**src/rtl/at_tx_arbiter_pkg.sv**
```systemverilog
// Shared types and defaults for the AT-command UART transmit arbiter.
// Holds the FSM state enum, parameter defaults and the watchdog step helper.
package at_pkg;

  typedef enum logic [1:0] {
    ST_IDLE    = 2'd0,
    ST_GRANTED = 2'd1,
    ST_SENDING = 2'd2
  } state_e;

  localparam int NREQ_DEF = 3;
  localparam int BYTE_W   = 8;
  localparam int WD_W     = 27;

  localparam logic [WD_W-1:0] IDLE_MAX_DEF = 27'd90_000;
  localparam logic [WD_W-1:0] TX_MAX_DEF   = 27'd90_000;

  // The watchdog holds at all-ones instead of wrapping back to zero.
  function automatic logic [WD_W-1:0] wd_step(input logic [WD_W-1:0] v);
    wd_step = (v == {WD_W{1'b1}}) ? v : (v + 27'd1);
  endfunction

endpackage

```
**src/rtl/at_tx_arbiter_rr_pick.sv**
```systemverilog
// Combinational round-robin selector: first set request searching upward
// from ptr+1, wrapping modulo NREQ.
import at_pkg::*;

module rr_pick #(
  parameter int NREQ = NREQ_DEF,
  parameter int PW   = $clog2(NREQ)
) (
  input  logic [NREQ-1:0] i_req,
  input  logic [PW-1:0]   i_ptr,
  output logic [PW-1:0]   o_sel,
  output logic            o_any
);

  int w_dist;
  int w_best;

  // Smallest rotational distance past ptr wins.
  always_comb begin
    o_sel  = '0;
    w_best = NREQ;
    w_dist = 0;
    for (int i = 0; i < NREQ; i++) begin
      w_dist = (i + (2 * NREQ) - 1 - int'(i_ptr)) % NREQ;
      if (i_req[i] && (w_dist < w_best)) begin
        w_best = w_dist;
        o_sel  = PW'(i);
      end else begin
        w_best = w_best;
      end
    end
    o_any = |i_req;
  end

endmodule

```
**src/rtl/at_tx_arbiter.sv**
```systemverilog
// Round-robin session arbiter sharing one UART transmitter between several
// AT-command sequencers, with idle and in-flight watchdogs.
import at_pkg::*;

module at_tx_arbiter #(
  parameter int              NREQ     = NREQ_DEF,
  parameter logic [WD_W-1:0] IDLE_MAX = IDLE_MAX_DEF,
  parameter logic [WD_W-1:0] TX_MAX   = TX_MAX_DEF
) (
  input  logic                 i_clk,
  input  logic                 i_rst,
  input  logic [NREQ-1:0]      i_req,
  input  logic [NREQ-1:0]      i_byte_valid,
  input  logic [8*NREQ-1:0]    i_byte_data,
  output logic [NREQ-1:0]      o_gnt,
  output logic [NREQ-1:0]      o_byte_ack,
  output logic [NREQ-1:0]      o_byte_done,
  output logic [NREQ-1:0]      o_timeout_err,
  output logic                 o_tx_enable,
  output logic [BYTE_W-1:0]    o_tx_data,
  input  logic                 i_tx_done
);

  localparam int PW = $clog2(NREQ);

  state_e            r_state, w_state;
  logic [PW-1:0]     r_ptr, w_ptr;
  logic [WD_W-1:0]   r_wd, w_wd;
  logic [NREQ-1:0]   r_gnt, w_gnt;
  logic [NREQ-1:0]   r_byte_ack, w_byte_ack;
  logic [NREQ-1:0]   r_byte_done, w_byte_done;
  logic [NREQ-1:0]   r_timeout_err, w_timeout_err;
  logic              r_tx_enable, w_tx_enable;
  logic [BYTE_W-1:0] r_tx_data, w_tx_data;
  logic [PW-1:0]     w_sel;
  logic              w_any;

  function automatic logic [NREQ-1:0] f_onehot(input logic [PW-1:0] idx);
    f_onehot = {{(NREQ-1){1'b0}}, 1'b1} << idx;
  endfunction

  rr_pick #(.NREQ(NREQ), .PW(PW)) u_rr_pick (
    .i_req (i_req),
    .i_ptr (r_ptr),
    .o_sel (w_sel),
    .o_any (w_any)
  );

  // Next-state and next-output logic; r_ptr doubles as the current owner index.
  always_comb begin
    w_state       = r_state;
    w_ptr         = r_ptr;
    w_wd          = r_wd;
    w_gnt         = r_gnt;
    w_byte_ack    = '0;
    w_byte_done   = '0;
    w_timeout_err = '0;
    w_tx_enable   = r_tx_enable;
    w_tx_data     = r_tx_data;
    case (r_state)
      ST_IDLE: begin
        w_gnt = '0;
        if (w_any) begin
          w_gnt   = f_onehot(w_sel);
          w_ptr   = w_sel;
          w_wd    = '0;
          w_state = ST_GRANTED;
        end else begin
          w_state = ST_IDLE;
        end
      end
      ST_GRANTED: begin
        if (!i_req[r_ptr]) begin
          w_gnt   = '0;
          w_state = ST_IDLE;
        end else if (i_byte_valid[r_ptr]) begin
          w_tx_data   = i_byte_data[{r_ptr, 3'b000} +: BYTE_W];
          w_tx_enable = 1'b1;
          w_byte_ack  = f_onehot(r_ptr);
          w_wd        = '0;
          w_state     = ST_SENDING;
        end else if (r_wd == (IDLE_MAX - 27'd1)) begin
          w_timeout_err = f_onehot(r_ptr);
          w_gnt         = '0;
          w_state       = ST_IDLE;
        end else begin
          w_wd = wd_step(r_wd);
        end
      end
      ST_SENDING: begin
        // A request drop is only acted on once the byte has finished.
        if (i_tx_done) begin
          w_tx_enable = 1'b0;
          w_byte_done = f_onehot(r_ptr);
          w_wd        = '0;
          w_state     = ST_GRANTED;
        end else if (r_wd == (TX_MAX - 27'd1)) begin
          w_tx_enable   = 1'b0;
          w_timeout_err = f_onehot(r_ptr);
          w_state       = ST_GRANTED;
        end else begin
          w_wd = wd_step(r_wd);
        end
      end
      default: begin
        w_state     = ST_IDLE;
        w_gnt       = '0;
        w_tx_enable = 1'b0;
      end
    endcase
  end

  // State, pointer, watchdog and output registers.
  always_ff @(posedge i_clk or posedge i_rst) begin
    if (i_rst) begin
      r_state       <= ST_IDLE;
      r_ptr         <= PW'(NREQ - 1);
      r_wd          <= '0;
      r_gnt         <= '0;
      r_byte_ack    <= '0;
      r_byte_done   <= '0;
      r_timeout_err <= '0;
      r_tx_enable   <= 1'b0;
      r_tx_data     <= 8'h00;
    end else begin
      r_state       <= w_state;
      r_ptr         <= w_ptr;
      r_wd          <= w_wd;
      r_gnt         <= w_gnt;
      r_byte_ack    <= w_byte_ack;
      r_byte_done   <= w_byte_done;
      r_timeout_err <= w_timeout_err;
      r_tx_enable   <= w_tx_enable;
      r_tx_data     <= w_tx_data;
    end
  end

  assign o_gnt         = r_gnt;
  assign o_byte_ack    = r_byte_ack;
  assign o_byte_done   = r_byte_done;
  assign o_timeout_err = r_timeout_err;
  assign o_tx_enable   = r_tx_enable;
  assign o_tx_data     = r_tx_data;

endmodule

```
**config.mk**
```make
export PLATFORM = ihp-sg13g2
export DESIGN_NAME = at_tx_arbiter
export DESIGN_NICKNAME = d
export VERILOG_FILES = /design/src/rtl/at_tx_arbiter_pkg.sv /design/src/rtl/at_tx_arbiter_rr_pick.sv /design/src/rtl/at_tx_arbiter.sv
export SDC_FILE = /design/constraint.sdc
export NUM_CORES = 1
export LEC_CHECK = 0
export BUFFER_PORTS_ARGS = -buffer_cell sg13g2_buf_2
export CAP_MARGIN = 10
export CORE_ASPECT_RATIO = 1.5
export CORE_MARGIN = 24
export CORE_UTILIZATION = 51
export CTS_BUF_LIST = sg13g2_buf_16
export CTS_CLUSTER_DIAMETER = 50
export DETAILED_ROUTE_END_ITERATION = 16
export GPL_ROUTABILITY_DRIVEN = 0
export MAX_ROUTING_LAYER = Metal4
export PLACE_DENSITY = 0.78
export SYNTH_ARGS = -nofsm -noshare
export SYNTH_HDL_FRONTEND = slang
export SYNTH_HIERARCHICAL = 1
export SYNTH_SLANG_ARGS = --single-unit
export TNS_END_PERCENT = 100
```
**constraint.sdc**
```tcl
create_clock -name i_clk -period 1.67 [get_ports i_clk]
set_clock_uncertainty 0.2 [all_clocks]
set_input_delay 0.501 -clock i_clk [delete_from_list [all_inputs] [get_ports i_clk]]
set_output_delay 0.501 -clock i_clk [all_outputs]
set_load 0.005 [all_outputs]
```
**ihp-sg13g2_excerpts/config.mk**
```make
# Some lines of ihp-sg13g2/config.mk
# The design's config.mk overrides what is set with ?=.
export DONT_USE_CELLS += \
sg13g2_lgcp_1 \
sg13g2_sighold \
sg13g2_slgcp_1 \
sg13g2_dfrbp_2
export IO_PLACER_V ?= Metal2
export IO_PLACER_H ?= Metal3
export MIN_ROUTING_LAYER    ?= Metal2
export MAX_ROUTING_LAYER    ?= Metal5
```
**ihp-sg13g2_excerpts/tech.lef**
```lef
# Some lines of ihp-sg13g2/lef/sg13g2_tech.lef
LAYER Metal1
  TYPE ROUTING ;
  DIRECTION HORIZONTAL ;
  PITCH 0.42 ;
  WIDTH 0.16 ;
END Metal1
LAYER Metal2
  TYPE ROUTING ;
  DIRECTION VERTICAL ;
  PITCH 0.48 ;
  WIDTH 0.20 ;
END Metal2
LAYER Metal3
  TYPE ROUTING ;
  DIRECTION HORIZONTAL ;
  PITCH 0.42 ;
  WIDTH 0.20 ;
END Metal3
LAYER Metal4
  TYPE ROUTING ;
  DIRECTION VERTICAL ;
  PITCH 0.48 ;
  WIDTH 0.20 ;
END Metal4
LAYER Metal5
  TYPE ROUTING ;
  DIRECTION HORIZONTAL ;
  PITCH 0.42 ;
  WIDTH 0.20 ;
END Metal5
# Some lines of ihp-sg13g2/lef/sg13g2_stdcell.lef
SITE CoreSite
  CLASS CORE ;
  SIZE 0.48 BY 3.78 ;
END CoreSite
```
**ihp-sg13g2_excerpts/setRC.tcl**
```tcl
# Some lines of ihp-sg13g2/setRC.tcl
# kohm/um and pF/um, for estimates until the routed wires are extracted.
set_layer_rc -layer Metal2 -resistance 2.53519E-03 -capacitance 1.69121E-04
set_layer_rc -layer Metal3 -resistance 1.54329E-03 -capacitance 1.82832E-04
set_layer_rc -layer Metal4 -resistance 6.31424E-04 -capacitance 1.66454E-04
set_layer_rc -layer Metal5 -resistance 6.84051E-04 -capacitance 8.57431E-05
set_wire_rc -signal -resistance 2.07259E-03 -capacitance 1.73072E-04
set_wire_rc -clock -resistance 2.48603E-03 -capacitance 1.44812E-04
```
**ihp-sg13g2_excerpts/cells.lib**
```liberty
/* Excerpt of the cell library that the flow read, with its values unchanged. It holds, for a
   selection of cell families, the type with the most instances after synthesis of the first run. It
   also covers part of the worst setup path after layout of the first run. Delay tables are given
   for some arcs of that path. Everything else is left out. */
/* ihp-sg13g2/lib/sg13g2_stdcell_typ_1p20V_25C.lib */
library (sg13g2_stdcell_typ_1p20V_25C) {
  delay_model : table_lookup;
  capacitive_load_unit (1,pf);
  leakage_power_unit : "1pW";
  time_unit : "1ns";
  voltage_unit : "1V";
  input_threshold_pct_fall : 50;
  input_threshold_pct_rise : 50;
  nom_temperature : 25;
  nom_voltage : 1.2;
  output_threshold_pct_fall : 50;
  output_threshold_pct_rise : 50;
  slew_lower_threshold_pct_fall : 20;
  slew_lower_threshold_pct_rise : 20;
  slew_upper_threshold_pct_fall : 80;
  slew_upper_threshold_pct_rise : 80;
  operating_conditions (sg13g2_stdcell_typ_1p20V_25C) {
    process : 1;
    temperature : 25;
    voltage : 1.2;
  }
  lu_table_template (TIMING_DELAY_7x7ds1) {
    variable_1 : input_net_transition;
    variable_2 : total_output_net_capacitance;
  }
  cell (sg13g2_a21oi_1) {
    area : 9.072;
    cell_leakage_power : 114.477;
    pin (Y) {
      direction : "output";
      function : "!((A1*A2)+B1)";
      max_capacitance : 0.3;
    }
    pin (A1) {
      direction : "input";
      capacitance : 0.00301392;
    }
    pin (A2) {
      direction : "input";
      capacitance : 0.00304949;
    }
    pin (B1) {
      direction : "input";
      capacitance : 0.00287829;
    }
  }
  cell (sg13g2_dfrbpq_1) {
    area : 48.9888;
    cell_leakage_power : 510.516;
    pin (Q) {
      direction : "output";
      function : "IQ";
      max_capacitance : 0.3;
    }
    pin (CLK) {
      direction : "input";
      capacitance : 0.00276968;
    }
    pin (D) {
      direction : "input";
      capacitance : 0.00141962;
    }
    pin (RESET_B) {
      direction : "input";
      capacitance : 0.00508666;
    }
    ff (IQ,IQN) {
      clear : "RESET_B'";
      clocked_on : "CLK";
      next_state : "D";
    }
  }
  cell (sg13g2_inv_1) {
    area : 5.4432;
    cell_leakage_power : 63.0032;
    pin (Y) {
      direction : "output";
      function : "!(A)";
      max_capacitance : 0.3;
    }
    pin (A) {
      direction : "input";
      capacitance : 0.00286745;
    }
  }
  cell (sg13g2_mux2_1) {
    area : 18.144;
    pin (X) {
      direction : "output";
      function : "(!S*A0)+(S*A1)";
      max_capacitance : 0.3;
      timing () {
        related_pin : "A1";
        timing_sense : positive_unate;
        timing_type : combinational;
        cell_fall (TIMING_DELAY_7x7ds1) {
          index_1 ("0.0186, 0.0966, 0.174, 0.3294, 0.6408, 1.263, 2.5074");
          index_2 ("0.001, 0.0234, 0.039, 0.0648, 0.108, 0.18, 0.3");
          values ( \
            "0.0969935, 0.171768, 0.209285, 0.267736, 0.364094, 0.52397, 0.790293", \
            "0.128675, 0.204437, 0.242149, 0.300674, 0.397011, 0.557194, 0.823168", \
            "0.152699, 0.230586, 0.268573, 0.327502, 0.423945, 0.58401, 0.850178", \
            "0.188545, 0.271794, 0.310339, 0.370033, 0.467021, 0.627078, 0.893433", \
            "0.239042, 0.332715, 0.372456, 0.432614, 0.529993, 0.690466, 0.957403", \
            "0.306832, 0.41617, 0.459313, 0.521213, 0.618894, 0.779639, 1.04617", \
            "0.400154, 0.532625, 0.581955, 0.649399, 0.748703, 0.910653, 1.17651" \
          );
        }
      }
    }
    pin (A0) {
      direction : "input";
      capacitance : 0.00278055;
    }
    pin (A1) {
      direction : "input";
      capacitance : 0.00288461;
    }
    pin (S) {
      direction : "input";
      capacitance : 0.00505031;
    }
  }
  cell (sg13g2_nor4_2) {
    area : 21.7728;
    pin (Y) {
      direction : "output";
      function : "!(A+B+C+D)";
      max_capacitance : 0.6;
      timing () {
        related_pin : "D";
        timing_sense : negative_unate;
        timing_type : combinational;
        cell_fall (TIMING_DELAY_7x7ds1) {
          index_1 ("0.0186, 0.0966, 0.174, 0.3294, 0.6408, 1.263, 2.5074");
          index_2 ("0.001, 0.0468, 0.078, 0.1296, 0.216, 0.36, 0.6");
          values ( \
            "0.023581, 0.0761434, 0.110627, 0.167645, 0.263054, 0.422073, 0.687013", \
            "0.047281, 0.122949, 0.160202, 0.218223, 0.313635, 0.47254, 0.737584", \
            "0.0596324, 0.158041, 0.201597, 0.26487, 0.362754, 0.521926, 0.786741", \
            "0.0744208, 0.210536, 0.266184, 0.342578, 0.452531, 0.618445, 0.884084", \
            "0.0919074, 0.287068, 0.363486, 0.464605, 0.601624, 0.793689, 1.07719", \
            "0.108219, 0.390456, 0.50106, 0.640738, 0.827229, 1.07294, 1.41183", \
            "0.114653, 0.515168, 0.6792, 0.885989, 1.14629, 1.48738, 1.93068" \
          );
        }
      }
    }
    pin (A) {
      direction : "input";
      capacitance : 0.00575888;
    }
    pin (B) {
      direction : "input";
      capacitance : 0.00571716;
    }
    pin (C) {
      direction : "input";
      capacitance : 0.00567206;
    }
    pin (D) {
      direction : "input";
      capacitance : 0.00553397;
    }
  }
  cell (sg13g2_o21ai_1) {
    area : 9.072;
    cell_leakage_power : 126.64;
    pin (Y) {
      direction : "output";
      function : "!((A1+A2)*B1)";
      max_capacitance : 0.3;
    }
    pin (A1) {
      direction : "input";
      capacitance : 0.00337155;
    }
    pin (A2) {
      direction : "input";
      capacitance : 0.0033406;
    }
    pin (B1) {
      direction : "input";
      capacitance : 0.00320963;
    }
  }
}
```
# Yosys cells after proc, flatten, opt, wreduce, memory -nomap -nowiden

Cells that the tools add are included.

Register bits after elaboration: 52
Word-level logic and storage cells: 90

Add/subtract/negate cells: 4
Div/mod/pow operators: 3
Magnitude comparators: 4
Eq/ne operators: 11
Shift operators: 3
Multiplexer cells: 42
Bitwise operators: 2
Reduce and logical (&&, ||, !) cells: 12

Operators with widths:

| operator                                               | number |
|---|---|
| two-way mux 27 bit                                     | 6 |
| modulo 32 x 3 -> 32 bit (second input constant)        | 3 |
| one-hot mux 27 bit (3 select lines)                    | 1 |
| < comparator 32 bit                                    | 2 |
| two-way mux 32 bit                                     | 2 |
| two-way mux 3 bit                                      | 13 |
| < comparator 32 x 3 -> 1 bit (second input constant)   | 1 |
| adder 27 x 1 -> 27 bit (second input constant)         | 1 |
| equality test 27 x 17 -> 1 bit (second input constant) | 1 |
| equality test 27 bit (second input constant)           | 1 |
| variable part select 24 x 6 -> 8 bit                   | 1 |
| two-way mux 2 bit                                      | 6 |
| subtractor 3 x 2 -> 4 bit (first input constant)       | 3 |
| != test 3 bit (second input constant)                  | 3 |
| one-hot mux 3 bit (3 select lines)                     | 1 |
| AND reduction 3 bit                                    | 3 |
| two-way mux 1 bit                                      | 8 |
| one-hot mux 2 bit (3 select lines)                     | 1 |
| one-hot mux 3 bit (2 select lines)                     | 1 |
| left shift 1 x 2 -> 3 bit (first input constant)       | 2 |
| binary-select mux 1 bit (select 2 bit)                 | 2 |
| != test 2 bit (second input constant)                  | 2 |
| != test 4 bit (second input constant)                  | 1 |
| AND reduction 2 bit                                    | 2 |
| other kinds (11)                                       | 14 |

# Longest topological paths before layout

Gate-level depths: netlist of the first run.

Depth after elaboration: 14
Mapped depth: 10
Depth with buffers taken out: 9

# Modules after synthesis

Netlist of the first run, hierarchy kept.

Modules (own cells, without submodules):

| module        | times used | cells each | area each (um2) | sequential area each (um2) |
|---|---|---|---|---|
| at_tx_arbiter | 1          | 336        | 5216.0          | 2547.4 |
| rr_pick       | 1          | 9          | 87.1            | 0.0 |

# Least setup slack after synthesis of the first run

Ideal clock, no wire load.

Path type: input -> register
Start: input i_req[2]
End: register r_wd[2]
Setup time: 138 ps
Arrival time: 1348 ps
Required time: 1332 ps
Path slack: -16 ps
Stages: 7
Cells stage by stage: or2_1 -> or2_1 -> nor3_1 -> or2_1 -> buf_2 -> nor3_1 -> a221oi_1

RTL lines:

| element                                 | RTL line                    | source |
|---|---|---|
| start: declaration                      | at_tx_arbiter.sv:12         | `input logic [NREQ-1:0] i_req,` |
| OR reduction 3 bit                      | at_tx_arbiter_rr_pick.sv:32 | `o_any = \|i_req;` |
| via w_any                               | at_tx_arbiter.sv:36         | `logic w_any;` |
| != test 2 x 1 -> 1 bit (no source line) | n/a                         |  |
| AND reduction 3 bit (no source line)    | n/a                         |  |
| end signal: assignment                  | at_tx_arbiter.sv:128        | `r_wd <= w_wd;` |
| end: declaration                        | at_tx_arbiter.sv:28         | `logic [WD_W-1:0] r_wd, w_wd;` |

The timed path passes the listed nets, and every way through them passes these cells. The select of a mux whose other input is x is not followed.
A chain may end at the register's enable or synchronous reset.

# Worst setup path after layout of the first run

Start: input i_req[0]
End: register r_wd[24]

Word-level cells in the longest chain between the ends: 4

RTL lines:

| element                                  | RTL line            | source |
|---|---|---|
| binary-select mux 1 bit (select 2 bit)   | at_tx_arbiter.sv:73 | `if (!i_req[r_ptr]) begin` |
| two-way mux 1 bit (implied by the code)  | at_tx_arbiter.sv:73 |  |
| != test 2 bit (no source line)           | n/a                 |  |
| AND reduction 3 bit (no source line) (*) | n/a                 |  |

Every way passes the cells marked *; elsewhere a longest branch is shown, timed or not. The select of a mux whose other input is x is not followed.

# The excerpt's cells in the synthesized netlist of the first run

Cells by type:

| cell type        | number | total area (um2) |
|---|---|---|
| dfrbpq_1         | 52     | 2547.4 |
| a21oi_1          | 34     | 308.4 |
| o21ai_1          | 30     | 272.2 |
| inv_1            | 29     | 157.9 |
| mux2_1           | 11     | 199.6 |
| nor4_2           | 1      | 21.8 |
| other types (23) | 188    | 1795.8 |
| total            | 345    | 5303.0 |

# Worst setup path after layout of the first run, arc by arc

Loads are pin plus wire capacitance. Wire resistance can move a delay away from a plain table lookup.

Path type: input -> register
Input arrival: 0.5010 ns

Arcs:

| cell type | timing arc | edges      | wire delay to the input (ns) | input transition (ns) | fanout | load capacitance (pF) | cell delay (ns) |
|---|---|---|---|---|---|---|---|
| buf_2     | A->X       | fall->fall | 0.0000                       | 0.0001                | 3      | 0.0104                | 0.0650 |
| mux2_1    | A1->X      | fall->fall | 0.0001                       | 0.0278                | 2      | 0.0062                | 0.1183 |
| a221oi_1  | A2->Y      | fall->rise | 0.0000                       | 0.0430                | 1      | 0.0039                | 0.1542 |
| buf_2     | A->X       | rise->rise | 0.0000                       | 0.1172                | 3      | 0.0175                | 0.1256 |
| buf_2     | A->X       | rise->rise | 0.0002                       | 0.0486                | 2      | 0.0112                | 0.0862 |
| nor4_2    | D->Y       | rise->fall | 0.0002                       | 0.0347                | 1      | 0.0033                | 0.0313 |
| buf_2     | A->X       | fall->fall | 0.0000                       | 0.0529                | 6      | 0.0222                | 0.1056 |
| and2_1    | A->X       | fall->fall | 0.0003                       | 0.0464                | 2      | 0.0101                | 0.0913 |
| a221oi_1  | A2->Y      | fall->rise | 0.0001                       | 0.0411                | 1      | 0.0030                | 0.1448 |

Arrival time: 1.4242 ns
Required time: 1.4896 ns
Path slack: 0.0654 ns

==> results of run 1 <==
==> state kept, by name, summed over array words and instances, names as in the netlist <==
name and flops:
r_state 2, r_wd 27, o_tx_enable 1, o_tx_data 8, o_byte_ack 3, o_byte_done 3
o_timeout_err 3, o_gnt 3, r_ptr 2
==> worst max-delay path: cells and delay by family <==
family | cells | cell delay (ns)
AO/OA/AOI/OAI | 2 | 0.29
buffers and inverters | 4 | 0.40
multiplexers | 1 | 0.12
AND/OR/NAND/NOR | 2 | 0.12
==> per-layer routing <==
layer,global-route usage (%),wire length (µm),up-vias
Metal4,0.119,608,0
Metal5,-,0,-
Metal3,8.78,4090,107
Metal2,19.9,6370,1285
Metal1,-,-,1499
==> where the power goes <==
group	switching [W]	internal [W]	total [W]
registers	0.000113	0.00199	0.00211
clock network	0.000349	0.000790	0.00114
logic	0.000750	0.000583	0.00133
total	0.00121	0.00337	0.00458
==> through the flow <==
step	std cells	setup TNS (ns)	instance area (µm²)	hold WS, ns	worst slack [ns]
after floorplan	345	0	5310	0.0634	0.0201
after global placement	441	-1.48	6130	0.0815	-0.113
after detailed placement	441	-2.10	6130	0.0900	-0.135
after CTS	454	0	6560	0.102	0.0342
after global routing	459	-0.0787	6610	0.116	-0.0293
final	459	0	6610	0.0925	0.0654
==> how the worst max path moves through the flow <==
| stage | slack (ns) | cells after the start | startpoint | endpoint |
|---|---|---|---|---|
| 2_1_floorplan | 0.02 | 6 | i_req[2] | r_wd[2] |
| 3_3_place_gp | -0.11 | 8 | i_req[2] | r_wd[24] |
| 3_5_place_dp | -0.14 | 8 | i_req[2] | r_wd[24] |
| 4_1_cts | 0.03 | 6 | i_req[2] | r_wd[9] |
| 5_1_grt | -0.03 | 8 | r_wd[8] | o_timeout_err[2] |
| 6_report | 0.07 | 9 | i_req[0] | r_wd[24] |
==> kinds of logic after synthesis <==
family	synth area share, %
AND/OR/NAND/NOR	25.8
AO/OA/AOI/OAI	16.5
flip-flops	48.0
buffers and inverters	5.92
multiplexers	3.76
==> final cells by class <==
class	count	area (µm²)	area share (%)
clock inverter	4	21.8	0.329
clock buffer	9	408	6.17
timing repair buffer	119	1020	15.4
inverter	29	160	2.41
sequential	52	2550	38.6
multi-input combinational	246	2450	37.1
==> timing repair <==
action | 4_1_cts | 5_1_grt
setup buffers | 0 | 5
hold buffers | 0 | 0
endpoints found under the setup margin | 0 | 20
gates resized for setup | 0 | 5
==> cells in the mapped netlist (3+ instances only) <==
cell	number	area [µm²]
sg13g2_nor3_1	17	154
sg13g2_nand4_1	10	109
sg13g2_inv_1	29	158
sg13g2_and3_1	3	38.1
sg13g2_nand2_1	13	94.3
sg13g2_nor2_1	22	160
sg13g2_nor4_1	11	120
sg13g2_o21ai_1	30	272
sg13g2_buf_2	6	54.4
sg13g2_or2_1	8	72.6
sg13g2_mux2_1	11	200
sg13g2_nand3_1	19	172
sg13g2_dfrbpq_1	52	2550
sg13g2_a21oi_1	34	308
sg13g2_a221oi_1	7	102
sg13g2_buf_1	10	72.6
sg13g2_nor2b_1	8	72.6
sg13g2_a21o_1	5	63.5
sg13g2_and2_1	19	172
sg13g2_a22oi_1	12	130
sg13g2_nand2b_1	8	72.6
==> impl_table.tex, run 1 <==
\begin{tabular}{lr}
\hline
Metric & Value \\
\hline
\multicolumn{2}{l}{\textbf{STA}} \\
\quad Hold violation total from the final report & 0 \\
\quad Tightest Pin Transition & 0.233 ns \\
\quad Worst relative slew slack & between 90 and 100\% \\
\quad Number of max-fanout violations in the final report & 0 \\
\quad Minimum clock period after layout & between 1.5 and 2 ns \\
\quad Endpoints failing setup & 0 \\
\quad Final worst path period share & 96.1\% \\
\quad Max Fclk & 623 MHz \\
\quad Count of pins over their slew limit & 0 \\
\quad Setup repair after global routing missed its margin & yes \\
\multicolumn{2}{l}{\textbf{Floorplanning}} \\
\quad Horizontal extent of the die & roughly 130 µm \\
\quad Die Ht & approximately 170 µm \\
\quad Core box area & 10000 µm² \\
\quad Tap cells & 0 \\
\quad Initial Utilization & between 50\% and 60\% \\
\quad Row count & 32 \\
\quad Full die area & approximately 23000 µm² \\
\quad I/O pin total & 54 \\
\multicolumn{2}{l}{\textbf{Yosys}} \\
\quad Count of state elements after synthesis & 52 \\
\quad Post-Synthesis Net Count & 378 \\
\quad Yosys synthesis warning count & 4 \\
\quad Top FF cell, synth & sg13g2\_dfrbpq\_1 \\
\quad Synthesized cell area & 5300 µm² \\
\quad Post-synthesis instance total & between 300 and 400 \\
\quad Count of cell types in the netlist & 29 \\
\quad Per-instance average area after synthesis & 15.4 µm² \\
\quad Sequential fraction of the synthesis area & 48.0\% \\
\multicolumn{2}{l}{\textbf{Finish}} \\
\quad Count of nets after finishing & 490 \\
\quad Post-layout util & 65.8\% \\
\quad Share of final-layout standard cells stronger than drive strength 1 & 18.7\% \\
\quad Ant diodes & 0 \\
\quad Area growth syn-to-layout & 24.7\% \\
\quad \# fillers & roughly 500 \\
\quad Most frequent cells in the layout & sg13g2\_buf\_2, sg13g2\_dfrbpq\_1, sg13g2\_buf\_1 \\
\quad Most common library cell in the layout ignoring fill and taps & sg13g2\_buf\_2 \\
\multicolumn{2}{l}{\textbf{Critical path}} \\
\quad Maximum fanout encountered on the critical timing path & 6 \\
\quad Cell count of the worst reg-to-reg path & 6 \\
\quad Worst endpoint required time & 1.49 ns \\
\quad Crit path arrival time & between 1 and 1.5 ns \\
\quad CP cell instances & buf\_2, mux2\_1, a221oi\_1, buf\_2, buf\_2, nor4\_2, buf\_2, and2\_1, a221oi\_1 \\
\quad Category of the critical setup timing path & in -> reg \\
\quad Worst R2R Setup Slack & $\sim$0.11 ns \\
\quad Cell with the most instances on the worst path & sg13g2\_buf\_2 \\
\quad Critical R2R Capture & r\_wd[24] \\
\quad Standard cell with the maximum stage delay on the critical path & sg13g2\_a221oi\_1 \\
\quad Critical Path Sink Type & flip-flop \\
\quad Startpoint of the lowest-slack register-to-register path & r\_wd[1] \\
\quad Largest stage delay, worst path & 0.15 ns \\
\quad Type of element launching the critical path & input pin \\
\multicolumn{2}{l}{\textbf{Global route}} \\
\quad Via count of the first global-routing pass & 2769 \\
\quad GRT Residual Overflow & 0 \\
\quad First-pass GRT wire length & between 15 and 20 mm \\
\quad Number of antenna violations at the first check in global routing & 0 \\
\quad Global routing usage summed across all routing layers & under 10\% \\
\quad Maximum number of pins on one net before global-route repair & 9 \\
\multicolumn{2}{l}{\textbf{Placed design}} \\
\quad Port bufs & 53 \\
\quad Total half-perimeter wirelength after legalization and detailed placement & 9.01 mm \\
\multicolumn{2}{l}{\textbf{Clocking}} \\
\quad Total number of H-tree levels & 3 \\
\quad Clock buffers created by TritonCTS & 9 \\
\quad Clock latency on the worst-skew pair & 0.16 ns \\
\quad Clock transition at the registers of the reported paths & roughly 0.020 ns \\
\quad Max clock buf depth & 2 \\
\quad Clock tree root driver cell & sg13g2\_buf\_16 \\
\quad Number of sinks driven by the clock tree & between 50 and 60 \\
\quad TritonCTS clock tree & built \\
\multicolumn{2}{l}{\textbf{Worst hold path}} \\
\quad Sink of the worst hold path & r\_wd[10] \\
\quad Min-Delay Startpoint & r\_wd[10] \\
\quad Worst Hold Depth & 2 \\
\quad Hold crit path type & reg -> reg \\
\multicolumn{2}{l}{\textbf{Routing}} \\
\quad Vias/cell & 6.30 \\
\quad Average routed wire per standard cell & 24.1 µm \\
\quad DRC violations left & 0 \\
\quad Wire length after detailed routing & 11.1 mm \\
\quad Residual antenna-violating net count after detailed routing & 0 \\
\quad DRC violation total after the first TritonRoute iteration & approximately 180 \\
\quad DR vias & 2891 \\
\quad Detailed Routing Iterations Pass 1 & 4 \\
\multicolumn{2}{l}{\textbf{Power}} \\
\quad Total power consumption of the routed design & 0.00458 W \\
\quad Leakage & between 200 and 300 nW \\
\quad Power per cell area & just under 700 nW/µm² \\
\quad Largest vdd supply drop & 15.8 mV \\
\multicolumn{2}{l}{\textbf{Run}} \\
\quad Max-cap check violation count & 0 \\
\multicolumn{2}{l}{\textbf{Outcome}} \\
\quad Result of the run & completed \\
\hline
\end{tabular}
Power figures use the tool's default switching activity.
==> run 2, diff against run 1 <==
--- a/config.mk
+++ b/config.mk
@@ -7,7 +7,6 @@
 export LEC_CHECK = 0
 export BUFFER_PORTS_ARGS = -buffer_cell sg13g2_buf_2
 export CAP_MARGIN = 10
-export CORE_ASPECT_RATIO = 1.5
 export CORE_MARGIN = 24
 export CORE_UTILIZATION = 51
 export CTS_BUF_LIST = sg13g2_buf_16
==> run 2 against run 1 <==
- final cell count up 0.44%
- combinational power is essentially flat
- non-clock buffer count grew 2
==> impl_table.tex, run 2 (synthesis gave the netlist of run 1 again) <==
\begin{tabular}{lr}
\hline
Metric & Value \\
\hline
\multicolumn{2}{l}{\textbf{Global route}} \\
\quad First-pass GRT wire length & around 18 mm \\
\quad Global routing usage summed across all routing layers & 9.95\% \\
\quad Via count of the first global-routing pass & approximately 2.9k \\
\quad Number of antenna violations at the first check in global routing & 0 \\
\quad GRT Residual Overflow & 0 \\
\quad Maximum number of pins on one net before global-route repair & 9 \\
\multicolumn{2}{l}{\textbf{Finish}} \\
\quad \# fillers & between 500 and 600 \\
\quad Most frequent cells in the layout & sg13g2\_buf\_2, sg13g2\_dfrbpq\_1, sg13g2\_buf\_1 \\
\quad Flip-flop count of the largest register after layout & 27 \\
\quad Area growth syn-to-layout & 25.4\% \\
\quad Number of standard cells in the layout, taps in and fillers out & around 460 \\
\quad Ant diodes & 0 \\
\quad Count of nets after finishing & approximately 490 \\
\quad Share of final-layout standard cells stronger than drive strength 1 & just under 20\% \\
\quad Largest register by flop count & r\_wd \\
\quad Most common library cell in the layout ignoring fill and taps & sg13g2\_buf\_2 \\
\multicolumn{2}{l}{\textbf{Routing}} \\
\quad Vias/cell & $\sim$6.3 \\
\quad DR vias & $\sim$2.9k \\
\quad DRC violation total after the first TritonRoute iteration & approximately 230 \\
\quad Average routed wire per standard cell & 24.7 µm \\
\quad Detailed Routing Iterations Pass 1 & 4 \\
\quad Wire length after detailed routing & between 10 and 15 mm \\
\quad Residual antenna-violating net count after detailed routing & 0 \\
\quad DRC violations left & 0 \\
\multicolumn{2}{l}{\textbf{Run}} \\
\quad Max-cap check violation count & 0 \\
\multicolumn{2}{l}{\textbf{STA}} \\
\quad Setup repair after global routing missed its margin & no \\
\quad Tightest Pin Transition & between 0.2 and 0.25 ns \\
\quad Endpoints failing setup & 0 \\
\quad Setup TNS & 0 ns \\
\quad Minimum clock period after layout & 1.59 ns \\
\quad Worst relative slew slack & about nine tenths \\
\quad Number of max-fanout violations in the final report & 0 \\
\quad Count of pins over their slew limit & 0 \\
\quad Hold violation total from the final report & 0 \\
\quad Max Fclk & 631 MHz \\
\quad Final worst path period share & a little over nine tenths \\
\multicolumn{2}{l}{\textbf{Floorplanning}} \\
\quad Die Ht & 150 µm \\
\quad Initial Utilization & roughly 53\% \\
\quad I/O pin total & between 50 and 60 \\
\quad Core box area & $\sim$10000 µm² \\
\quad Row count & 26 \\
\quad Full die area & around 22000 µm² \\
\quad Tap cells & 0 \\
\quad Horizontal extent of the die & between 100 and 150 µm \\
\multicolumn{2}{l}{\textbf{Clocking}} \\
\quad Max clock buf depth & 2 \\
\quad Clock transition at the registers of the reported paths & approximately 0.020 ns \\
\quad Clock tree root driver cell & sg13g2\_buf\_16 \\
\quad Total number of H-tree levels & 3 \\
\quad Clock latency on the worst-skew pair & 0.16 ns \\
\quad TritonCTS clock tree & built \\
\quad Number of sinks driven by the clock tree & 52 \\
\quad Clock buffers created by TritonCTS & 9 \\
\multicolumn{2}{l}{\textbf{Worst hold path}} \\
\quad Min-Delay Startpoint & r\_wd[10] \\
\quad Sink of the worst hold path & r\_wd[10] \\
\quad Worst Hold Depth & 2 \\
\quad Hold crit path type & reg -> reg \\
\multicolumn{2}{l}{\textbf{Power}} \\
\quad Power per cell area & a little under 700 nW/µm² \\
\quad Leakage & around 250 nW \\
\quad Largest vdd supply drop & 6.57 mV \\
\quad Total power consumption of the routed design & between 0.004 and 0.005 W \\
\multicolumn{2}{l}{\textbf{Critical path}} \\
\quad Maximum fanout encountered on the critical timing path & 7 \\
\quad Cell count of the worst reg-to-reg path & 6 \\
\quad Crit path arrival time & about 1.4 ns \\
\quad Critical Path Sink Type & flip-flop \\
\quad Critical R2R Capture & r\_wd[12] \\
\quad Category of the critical setup timing path & in -> reg \\
\quad Worst R2R Setup Slack & 0.09 ns \\
\quad Worst endpoint required time & about 1.5 ns \\
\quad Type of element launching the critical path & input pin \\
\quad Startpoint of the lowest-slack register-to-register path & r\_wd[4] \\
\multicolumn{2}{l}{\textbf{Outcome}} \\
\quad Result of the run & completed \\
\multicolumn{2}{l}{\textbf{Placed design}} \\
\quad Number of placed instances with taps included & between 400 and 500 \\
\quad Total half-perimeter wirelength after legalization and detailed placement & 8.79 mm \\
\quad Port bufs & 53 \\
\hline
\end{tabular}
run 2: cell count changes in the layout (fill, tap and decap cells not counted):
cell / previous run / this run
sg13g2_or2_2: 2 / 1
sg13g2_dfrbpq_2: 1 / 0
sg13g2_buf_2: 64 / 66
sg13g2_nor3_1: 16 / 14
sg13g2_nor3_2: 2 / 4
sg13g2_dfrbpq_1: 51 / 52
sg13g2_or2_1: 7 / 8
sg13g2_buf_4: 3 / 4
sg13g2_buf_1: 51 / 50
run 2: worst max-delay path by stage:
stage | start | to | slack, ns | cells after the start
after detailed placement | i_req[2] | r_wd[9] | -0.11 | 6
after global routing | r_wd[4] | r_wd[10] | 0.0005 | 6
after global placement | i_req[2] | r_wd[9] | -0.08 | 6
after floorplan | i_req[2] | r_wd[2] | 0.02 | 6
after CTS | r_wd[0] | r_wd[12] | 0.05 | 6
final | i_req[0] | r_wd[24] | 0.08 | 8
run 2: layout make-up:
type | count | area (µm²) | area share [%]
inverter | 29 | 160 | 2.40
clock inverter | 4 | 21.8 | 0.328
clock buffer | 9 | 408 | 6.14
timing repair buffer | 121 | 1040 | 15.7
multi-input combinational | 246 | 2470 | 37.1
sequential | 52 | 2550 | 38.3
run 2: layer usage:
metal	global-route usage, %	part of all wire (%)	wire length, µm	up-vias
Metal1	-	-	-	1497
Metal2	20.0	54	6120	1302
Metal3	9.82	40	4540	121
Metal4	0.0620	6.2	704	0
Metal5	-	0	0	-
run 2: worst max-delay path, stage by stage:
cell and delay, ns:
sg13g2_buf_2 0.07, sg13g2_mux2_1 0.12, sg13g2_a221oi_1 0.19, sg13g2_buf_2 0.15, sg13g2_nor4_2 0.04, sg13g2_buf_2 0.11
sg13g2_and2_1 0.09, sg13g2_a221oi_1 0.13
run 2: stage by stage:
stage	utilization (%)	worst slack [ns]	instance area (µm²)	hold WS [ns]
floorplan	-	0.0201	5310	0.0634
global placement	61.4	-0.0792	6140	0.0829
detailed placement	61.4	-0.113	6140	0.0845
CTS	65.7	0.0485	6570	0.0915
global route	66.5	0.000536	6650	0.117
finish	66.5	0.0845	6650	0.0870
run 2: report_power, final:
part | internal [W] | switching [W]
combinational | 0.000592 | 0.000751
clock | 0.000790 | 0.000371
sequential | 0.00199 | 0.000108
run 2: what timing repair did:
item,CTS,global route
setup endpoints to repair,0,16
hold buffers,0,0
resized for setup,0,3
setup buffers,0,7
